File: src/rtl/miner_array_pkg.sv
// Shared definitions for the miner array.
//   state_t      : job control states (idle / issuing nonce groups / draining lanes)
//   HEADER_W     : block header width without the nonce
//   NONCE_W      : nonce width
//   HASH_CNT_W   : width of the per-job completed-hash counter
//   TARGET_W     : width of the difficulty target and of a hash
//   LANE_IN_W    : width of one lane input word {nonce, header}
package miner_array_pkg;

  localparam int HEADER_W   = 608;
  localparam int NONCE_W    = 32;
  localparam int HASH_CNT_W = 48;
  localparam int TARGET_W   = 256;
  localparam int LANE_IN_W  = NONCE_W + HEADER_W;

  typedef enum logic [1:0] {
    ST_IDLE    = 2'd0,
    ST_ISSUING = 2'd1,
    ST_DRAIN   = 2'd2
  } state_t;

endpackage

File: src/rtl/hit_fifo.sv
// First-word-fall-through FIFO for winning nonces.
//   clk, rst : clock, asynchronous active-high reset (flushes contents)
//   push/din : write request and data; ignored when full unless popping too
//   pop      : read request; ignored when empty
//   dout     : head entry, valid while empty is low
//   empty/full : occupancy flags
module hit_fifo #(
  parameter int DEPTH = 8,
  parameter int WIDTH = 32
) (
  input  logic             clk,
  input  logic             rst,
  input  logic             push,
  input  logic [WIDTH-1:0] din,
  input  logic             pop,
  output logic [WIDTH-1:0] dout,
  output logic             empty,
  output logic             full
);

  localparam int AW = $clog2(DEPTH);

  logic [WIDTH-1:0] mem [DEPTH];
  logic [AW:0]      wr_ptr_reg;
  logic [AW:0]      rd_ptr_reg;
  logic             do_push;
  logic             do_pop;

  assign empty   = (wr_ptr_reg == rd_ptr_reg);
  assign full    = (wr_ptr_reg[AW] != rd_ptr_reg[AW]) &&
                   (wr_ptr_reg[AW-1:0] == rd_ptr_reg[AW-1:0]);
  assign do_pop  = pop && !empty;
  // A pop in the same cycle frees the slot the push needs.
  assign do_push = push && (!full || do_pop);
  assign dout    = mem[rd_ptr_reg[AW-1:0]];

  always_ff @(posedge clk) begin
    if (do_push) mem[wr_ptr_reg[AW-1:0]] <= din;
  end

  always_ff @(posedge clk or posedge rst) begin
    if (rst) begin
      wr_ptr_reg <= '0;
      rd_ptr_reg <= '0;
    end else begin
      if (do_push) wr_ptr_reg <= wr_ptr_reg + 1'b1;
      if (do_pop)  rd_ptr_reg <= rd_ptr_reg + 1'b1;
    end
  end

endmodule

File: src/rtl/odo_keccak.sv
// Fixed-latency hashing lane. Accepts one {nonce, header} word whenever read
// is high and, LATENCY cycles later, raises valid for one cycle with out=1 when
// the hash of that word is strictly below target. The hash is a cheap fold/mix
// of the input whose top bit is always 0, so an all-ones target always hits and
// a zero target never does.
//   clk, rst : clock, asynchronous active-high reset of the valid pipeline
//   read     : accept data this cycle
//   data     : {nonce, header}
//   target   : difficulty target
//   valid    : result available this cycle
//   out      : result is below target
module odo_keccak
  import miner_array_pkg::*;
#(
  parameter int LATENCY = 24
) (
  input  logic                 clk,
  input  logic                 rst,
  input  logic                 read,
  input  logic [LANE_IN_W-1:0] data,
  input  logic [TARGET_W-1:0]  target,
  output logic                 valid,
  output logic                 out
);

  logic [TARGET_W-2:0] fold;
  logic [TARGET_W-2:0] mixed;
  logic [TARGET_W-1:0] hash;
  logic                hit;
  logic [LATENCY-1:0]  vld_sr;
  logic [LATENCY-1:0]  hit_sr;

  always_comb begin
    fold  = data[254:0] ^ data[509:255] ^ {data[639:510], 125'd0};
    mixed = fold ^ {fold[127:0], fold[254:128]};
    hash  = {1'b0, mixed};
    hit   = hash < target;
  end

  always_ff @(posedge clk or posedge rst) begin
    if (rst) vld_sr <= '0;
    else     vld_sr <= {vld_sr[LATENCY-2:0], read};
  end

  // Result bits travel alongside valid; they only matter where valid is set.
  always_ff @(posedge clk) begin
    hit_sr <= {hit_sr[LATENCY-2:0], hit};
  end

  assign valid = vld_sr[LATENCY-1];
  assign out   = hit_sr[LATENCY-1];

endmodule

File: src/rtl/miner_array.sv
// Array of LANES hashing lanes searching a nonce range for hashes below target.
//   clk, rst           : clock, asynchronous active-high reset
//   header/target/nonce_base : job parameters, captured on start
//   start / stop       : begin a new job / stop issuing (start wins)
//   busy               : issuing or waiting for lane results
//   done               : pulse when the nonce space was exhausted and drained
//   hit_valid/hit_ready/hit_nonce : winning-nonce stream
//   overflow           : sticky, a hit was lost because the FIFO was full
//   hashes             : hashes completed in the current job
module miner_array
  import miner_array_pkg::*;
#(
  parameter int LANES      = 4,
  parameter int THROUGHPUT = 8,
  parameter int FIFO_DEPTH = 8
) (
  input  logic                  clk,
  input  logic                  rst,
  input  logic [HEADER_W-1:0]   header,
  input  logic [TARGET_W-1:0]   target,
  input  logic [NONCE_W-1:0]    nonce_base,
  input  logic                  start,
  input  logic                  stop,
  output logic                  busy,
  output logic                  done,
  output logic                  hit_valid,
  input  logic                  hit_ready,
  output logic [NONCE_W-1:0]    hit_nonce,
  output logic                  overflow,
  output logic [HASH_CNT_W-1:0] hashes
);

  localparam int TP_W  = $clog2(THROUGHPUT) + 1;
  localparam int CNT_W = 8;

  state_t               state_reg, state_next;
  logic [HEADER_W-1:0]  header_reg;
  logic [TARGET_W-1:0]  target_reg;
  logic [NONCE_W-1:0]   issue_nonce_reg;  // lane-0 nonce of the next group to issue
  logic [NONCE_W-1:0]   ret_nonce_reg;    // lane-0 nonce of the next valid group to return
  logic [TP_W-1:0]      tp_cnt_reg;
  logic [CNT_W-1:0]     inflight_reg;
  logic [CNT_W-1:0]     discard_reg;
  logic                 exhausted_reg;

  logic                 issue;
  logic [NONCE_W:0]     issue_sum;
  logic                 wrap;
  logic                 ret;
  logic                 ret_good;
  logic [LANES-1:0]     lane_valid;
  logic [LANES-1:0]     lane_out;
  logic [LANES-1:0]     pending;
  logic [NONCE_W-1:0]   pending_nonce [LANES];
  logic [LANES-1:0]     drain_mask;
  logic [NONCE_W-1:0]   drain_nonce;
  logic                 drain_push;
  logic                 fifo_empty;
  logic                 fifo_full;
  logic                 fifo_drop;

  // ---------------------------------------------------------------- FSM
  always_ff @(posedge clk or posedge rst) begin
    if (rst) state_reg <= ST_IDLE;
    else     state_reg <= state_next;
  end

  always_comb begin
    state_next = state_reg;
    if (start) begin
      state_next = ST_ISSUING;
    end else begin
      case (state_reg)
        ST_ISSUING: if (stop || (issue && wrap)) state_next = ST_DRAIN;
        ST_DRAIN:   if (inflight_reg == '0)      state_next = ST_IDLE;
        default:    state_next = state_reg;
      endcase
    end
  end

  always_comb begin
    busy  = (state_reg != ST_IDLE);
    // No issue on a start/stop cycle: the group would belong to a job being
    // abandoned and only add to the discard bookkeeping.
    issue = (state_reg == ST_ISSUING) && (tp_cnt_reg == '0) && !start && !stop;
    done  = (state_reg == ST_DRAIN) && (inflight_reg == '0) && exhausted_reg && !start;
  end

  assign issue_sum = {1'b0, issue_nonce_reg} + (NONCE_W+1)'(LANES);
  assign wrap      = issue_sum[NONCE_W];

  // Results are only accepted while something is known to be in flight, so
  // anything a lane emits after reset or beyond the count is ignored.
  assign ret      = (&lane_valid) && (inflight_reg != '0);
  assign ret_good = ret && (discard_reg == '0) && !start;

  // ---------------------------------------------------------------- control
  always_ff @(posedge clk or posedge rst) begin
    if (rst) begin
      header_reg      <= '0;
      target_reg      <= '0;
      issue_nonce_reg <= '0;
      ret_nonce_reg   <= '0;
      tp_cnt_reg      <= '0;
      inflight_reg    <= '0;
      discard_reg     <= '0;
      exhausted_reg   <= 1'b0;
      hashes          <= '0;
      overflow        <= 1'b0;
    end else begin
      case ({issue, ret})
        2'b10:   inflight_reg <= inflight_reg + CNT_W'(1);
        2'b01:   inflight_reg <= inflight_reg - CNT_W'(1);
        default: inflight_reg <= inflight_reg;
      endcase

      if (start) begin
        header_reg      <= header;
        target_reg      <= target;
        issue_nonce_reg <= nonce_base;
        ret_nonce_reg   <= nonce_base;
        tp_cnt_reg      <= '0;
        // Everything still in flight after this cycle's return belongs to the
        // old job; a group returning on the start cycle is dropped as well.
        discard_reg     <= inflight_reg - CNT_W'(ret);
        exhausted_reg   <= 1'b0;
        hashes          <= '0;
        overflow        <= 1'b0;
      end else begin
        if (issue) begin
          issue_nonce_reg <= issue_sum[NONCE_W-1:0];
          tp_cnt_reg      <= TP_W'(THROUGHPUT - 1);
          if (wrap) exhausted_reg <= 1'b1;
        end else if (tp_cnt_reg != '0) begin
          tp_cnt_reg <= tp_cnt_reg - TP_W'(1);
        end
        if (ret && (discard_reg != '0)) discard_reg <= discard_reg - CNT_W'(1);
        if (ret_good) begin
          hashes        <= hashes + HASH_CNT_W'(LANES);
          ret_nonce_reg <= ret_nonce_reg + NONCE_W'(LANES);
        end
        if (fifo_drop) overflow <= 1'b1;
      end
    end
  end

  // ---------------------------------------------------------------- lanes
  generate
    for (genvar gi = 0; gi < LANES; gi++) begin : g_lane
      logic [NONCE_W-1:0] lane_nonce;
      logic               pend_bit_reg;
      logic [NONCE_W-1:0] pend_nonce_reg;

      assign lane_nonce = issue_nonce_reg + NONCE_W'(gi);

      odo_keccak u_core (
        .clk    (clk),
        .rst    (rst),
        .read   (issue),
        .data   ({lane_nonce, header_reg}),
        .target (target_reg),
        .valid  (lane_valid[gi]),
        .out    (lane_out[gi])
      );

      // A new hit takes priority over clearing: groups return no faster than
      // one per THROUGHPUT >= LANES cycles, so the old hit has already left.
      always_ff @(posedge clk or posedge rst) begin
        if (rst) begin
          pend_bit_reg   <= 1'b0;
          pend_nonce_reg <= '0;
        end else if (ret_good && lane_out[gi]) begin
          pend_bit_reg   <= 1'b1;
          pend_nonce_reg <= ret_nonce_reg + NONCE_W'(gi);
        end else if (drain_mask[gi]) begin
          pend_bit_reg   <= 1'b0;
        end
      end

      assign pending[gi]       = pend_bit_reg;
      assign pending_nonce[gi] = pend_nonce_reg;
    end
  endgenerate

  // Lowest pending lane drains first, one per cycle.
  always_comb begin
    drain_mask  = '0;
    drain_nonce = '0;
    for (int i = LANES - 1; i >= 0; i--) begin
      if (pending[i]) begin
        drain_mask    = '0;
        drain_mask[i] = 1'b1;
        drain_nonce   = pending_nonce[i];
      end
    end
  end

  assign drain_push = |pending;
  // Full implies non-empty, so hit_ready alone decides whether a slot frees.
  assign fifo_drop  = drain_push && fifo_full && !hit_ready;

  hit_fifo #(
    .DEPTH (FIFO_DEPTH),
    .WIDTH (NONCE_W)
  ) u_hit_fifo (
    .clk   (clk),
    .rst   (rst),
    .push  (drain_push),
    .din   (drain_nonce),
    .pop   (hit_ready),
    .dout  (hit_nonce),
    .empty (fifo_empty),
    .full  (fifo_full)
  );

  assign hit_valid = !fifo_empty;

endmodule
File: config.mk
export PLATFORM = asap7
export DESIGN_NAME = miner_array
export DESIGN_NICKNAME = d
export VERILOG_FILES = /design/src/rtl/miner_array_pkg.sv /design/src/rtl/hit_fifo.sv /design/src/rtl/odo_keccak.sv /design/src/rtl/miner_array.sv
export SDC_FILE = /design/constraint.sdc
export NUM_CORES = 2
export LEC_CHECK = 0
export BUFFER_PORTS_ARGS = -buffer_cell BUFx2_ASAP7_75t_R
export CORE_ASPECT_RATIO = 1.25
export CORE_MARGIN = 1.2
export CORE_UTILIZATION = 35
export CORNER = TC
export CTS_BUF_LIST = BUFx2_ASAP7_75t_R
export CTS_CLUSTER_DIAMETER = 15
export DETAILED_ROUTE_END_ITERATION = 10
export SYNTH_ARGS = -nofsm -noshare
export SYNTH_HDL_FRONTEND = slang
export SYNTH_HIERARCHICAL = 1
export SYNTH_MINIMUM_KEEP_SIZE = 0
export SYNTH_SLANG_ARGS = --single-unit
File: constraint.sdc
# times in ps, capacitances in fF
create_clock -name clk -period 6220 [get_ports clk]
set_clock_uncertainty 10 [all_clocks]
set_input_delay 311 -clock clk [delete_from_list [all_inputs] [get_ports clk]]
set_output_delay 311 -clock clk [all_outputs]
set_load 1 [all_outputs]
==> flow_summary_export.csv <==
group,metric,value,unit
critical_path,slowest_delay,138,ps
floorplanning,die_w,67.7,um
pwr,switching_share,0.389,
pwr,seqPwrFrac,0.248,
clock_tree,post_cts_resized,0,
placed_design,postPlaceCellArea,0.00199,mm^2
global_routing,grt_max_degree,179,
critical_path,path_cells,"BUFx10 -> BUFx24 -> INVx1 -> OA211x2 -> OR3x1 -> OA21x2 -> BUFx2",
pwr,p_leak,1420,nW
global_routing,grt_pass1_wl,71800,um
synth,netlist.area_leader.share,0.250,
synth,synth-seq-cells,1584,
synth,avgSynthCellArea,0.139,um^2
floorplanning,ios,985,
routing,drtIter0Drc,2740,
floorplanning,dieArea,0.00569,mm^2
synth,synth_warnings,37,
routing,vias,126000,
routing,via_per_inst,7.56,
routing,wirelength_m2,20000,um
synth,synth-seq-area-share,0.306,
synth,yosys-top-cells-area,"DFFASRHQNx1 25%, XNOR2x2 20%, XOR2x2 7.2%",
clock_tree,clock_path_buffers,4,
clock_tree,cts.sinks,1584,
critical_path,crit_path_start_kind,"flip-flop",
finish,largest_reg_flops,608,
sta,setup_violations,0,
floorplanning,coreArea,0.00530,mm^2
clock_tree,clk_latency,201,ps
global_routing,grt_usage,0.104,
sta,finalSetupTns,0,ps
clock_tree,cts_setup_buffers,0,
pwr,switching_power,0.501,mW
clock_tree,htreeDepth,5,
outcome,violations,"max-slew violations",
synth,syn_inst,13400,
finish,drive_gt1_frac,0.456,
flow_run,cap_viol_max_count,0,
sta,fmax,877,MHz
floorplanning,fp.dieH,84.0,um
placed_design,gp_congestion,0.602,
sta,slew_viol_final,36,
clock_tree,cts_tree,"built",
sta,slew_headroom,-0.0617,
sta,whs,6.71,ps
synth,synthTopCellsByCount,"2295 x XNOR2x2, 1772 x INVx1, 1332 x NAND2x1, 1232 x DFFASRHQNx1, 1045 x OA21x2",
synth,synth_area,0.00186,mm^2
routing,antenna_left,0,
critical_path,path_class,"flip-flop to output port",
routing,wl_m4,5710,um
synth,async_reset_ff_frac,0.778,
pwr,power.internal,0.784,mW
routing,firstDrtPassIters,5,
pwr,vdd_drop_max,366,uV
critical_path,end_kind,"output port",
critical_path,arrival,819,ps
finish,design_area,0.00203,mm^2
placed_design,io_buffer_count,982,
synth,yosysTopAreaCell,"DFFASRHQNx1",
floorplanning,row_count,301,
routing,route.detailed.drc,0,
clock_tree,clk_pin_slew,27,ps
routing,wl,51500,um
finish,num-fill-cells,26300,
sta,hold_viol_final,0,
sta,rsz0062_at_grt,"no",
min_path,hold_class,"flip-flop to flip-flop",
clock_tree,cts_root_buf,"BUFx2",
finish,diodes,0,
sta,worst_pin_slew,340,ps
sta,fin_crit,1140,ps
placed_design,hpwlAfterDp,41500,um
critical_path,cpMaxStageDelayCell,"INVx1",
routing,wl_per_cell,3.10,um
pwr,p_clk_frac,0.150,
floorplanning,start_util,0.352,
outcome,status,"finished with violations",
global_routing,grt_overflow,0,
pwr,combPwrFrac,0.602,
clock_tree,cts_made_buffers,297,
finish,syn2layout_area_growth,8.64,%
synth,synth.most_common_cell,"XNOR2x2",
synth,synth_ff_type,"DFFASRHQNx1",
critical_path,cp.required,5899,ps
critical_path,cp_max_fo,84,
routing,wl_m3,24500,um
pwr,p_per_area,635,mW/mm^2
finish,fin_nets,16400,
global_routing,grt_pass1_vias,110000,
clock_tree,ctsHoldBuffers,0,
synth,synth_cell_type_count,54,
sta,min_period_over_period,0.183,
power groups by stage:
stage	Combinational, mW	Sequential (mW)	Clock, mW
floorplan	0.685	0.328	0
global placement	0.769	0.328	0
detailed placement	0.773	0.327	0
CTS	0.775	0.319	0.197
global route	0.805	0.320	0.210
finish	0.775	0.319	0.193
worst paths after layout:
| kind | start | endpoint | slack, ps | cells after the start |
|---|---|---|---|---|
| setup / recovery | u_hit_fifo/rd_ptr_reg[1]$_DFFE_PP0P_ | hit_nonce[30] | 5080 | 7 |
| hold / removal | g_lane[3].u_core/hit_sr[21]$_DFF_P_ | g_lane[3].u_core/hit_sr[22]$_DFF_P_ | 7 | 1 |
| setup reg to reg | issue_nonce_reg[5]$_DFFE_PP0P_ | g_lane[2].u_core/hit_sr[0]$_DFF_P_ | 5349 | 16 |
| hold reg to reg | g_lane[3].u_core/hit_sr[21]$_DFF_P_ | g_lane[3].u_core/hit_sr[22]$_DFF_P_ | 7 | 1 |
| max in group asynchronous | rst | header_reg[52]$_DFFE_PP0P_ | 5454 | 7 |
| min in group asynchronous | rst | u_hit_fifo/wr_ptr_reg[2]$_DFFE_PP0P_ | 136 | 2 |
layout make-up:
class	instances	area, um^2	share of cell area
tap	905	26.4	0.0130
clock inverter	81	5.58	0.00276
timing repair buffer	1067	82.9	0.0409
multi-input combinational	9546	1180	0.582
sequential	1584	570	0.281
tie	1234	54.0	0.0266
inverter	1772	77.6	0.0383
clock buffer	431	31.4	0.0155
cells by family after synthesis:
kind of cell | synth area share
buffers and inverters | 0.0624
XOR/XNOR | 0.279
AO/OA/AOI/OAI | 0.176
other | 0.000164
adder cells (fa/ha/maj) | 0.0173
flip-flops | 0.306
AND/OR/NAND/NOR | 0.159
routing by layer:
metal,part of all wire,up-vias,global-route usage
M1,-,46700,-
M2,0.39,71500,0.245
M3,0.47,6610,0.208
M4,0.11,877,0.0387
M5,0.027,4,0.0186
M6,0,2,0
M7,0,-,0
worst max-delay path: cells and delay by family, from the launching register on:
family,cells,cell delay (ps)
AOI/OAI and AO/OA,2,116
buffers and inverters,4,269
DFF,1,125
and+or+nand+nor,1,31
cell usage in the layout, fill, tap and decap left out, drive strengths merged, types with 38 or more instances in the layout:
| master | count |
|---|---|
| AND2 | 281 |
| AND3 | 216 |
| AND4 | 219 |
| AND5 | 52 |
| AO21 | 598 |
| AO22 | 81 |
| AOI21 | 231 |
| AOI211 | 38 |
| AOI22 | 76 |
| BUF | 1498 |
| DFFASRHQN | 1232 |
| DFFHQN | 352 |
| INV | 1852 |
| MAJ | 244 |
| NAND2 | 1335 |
| NAND3 | 59 |
| NOR2 | 256 |
| NOR3 | 38 |
| OA21 | 1045 |
| OA211 | 215 |
| OA22 | 153 |
| OAI21 | 154 |
| OAI22 | 133 |
| OR2 | 252 |
| OR3 | 278 |
| OR4 | 162 |
| OR5 | 50 |
| TIEHI | 1232 |
| XNOR2 | 2403 |
| XOR2 | 833 |
metrics by stage:
stage | instances | util | setup slack, ps | total power [mW]
finish | 16600 | 0.382 | 5080 | 1.29
global placement | 16100 | 0.375 | 5181 | 1.10
global route | 16600 | 0.382 | 5012 | 1.34
CTS | 16600 | 0.382 | 5096 | 1.29
detailed placement | 16100 | 0.375 | 5183 | 1.10
floorplan | 14600 | - | 2727 | 1.01
Note: power is estimated with default switching activity, not from simulation.
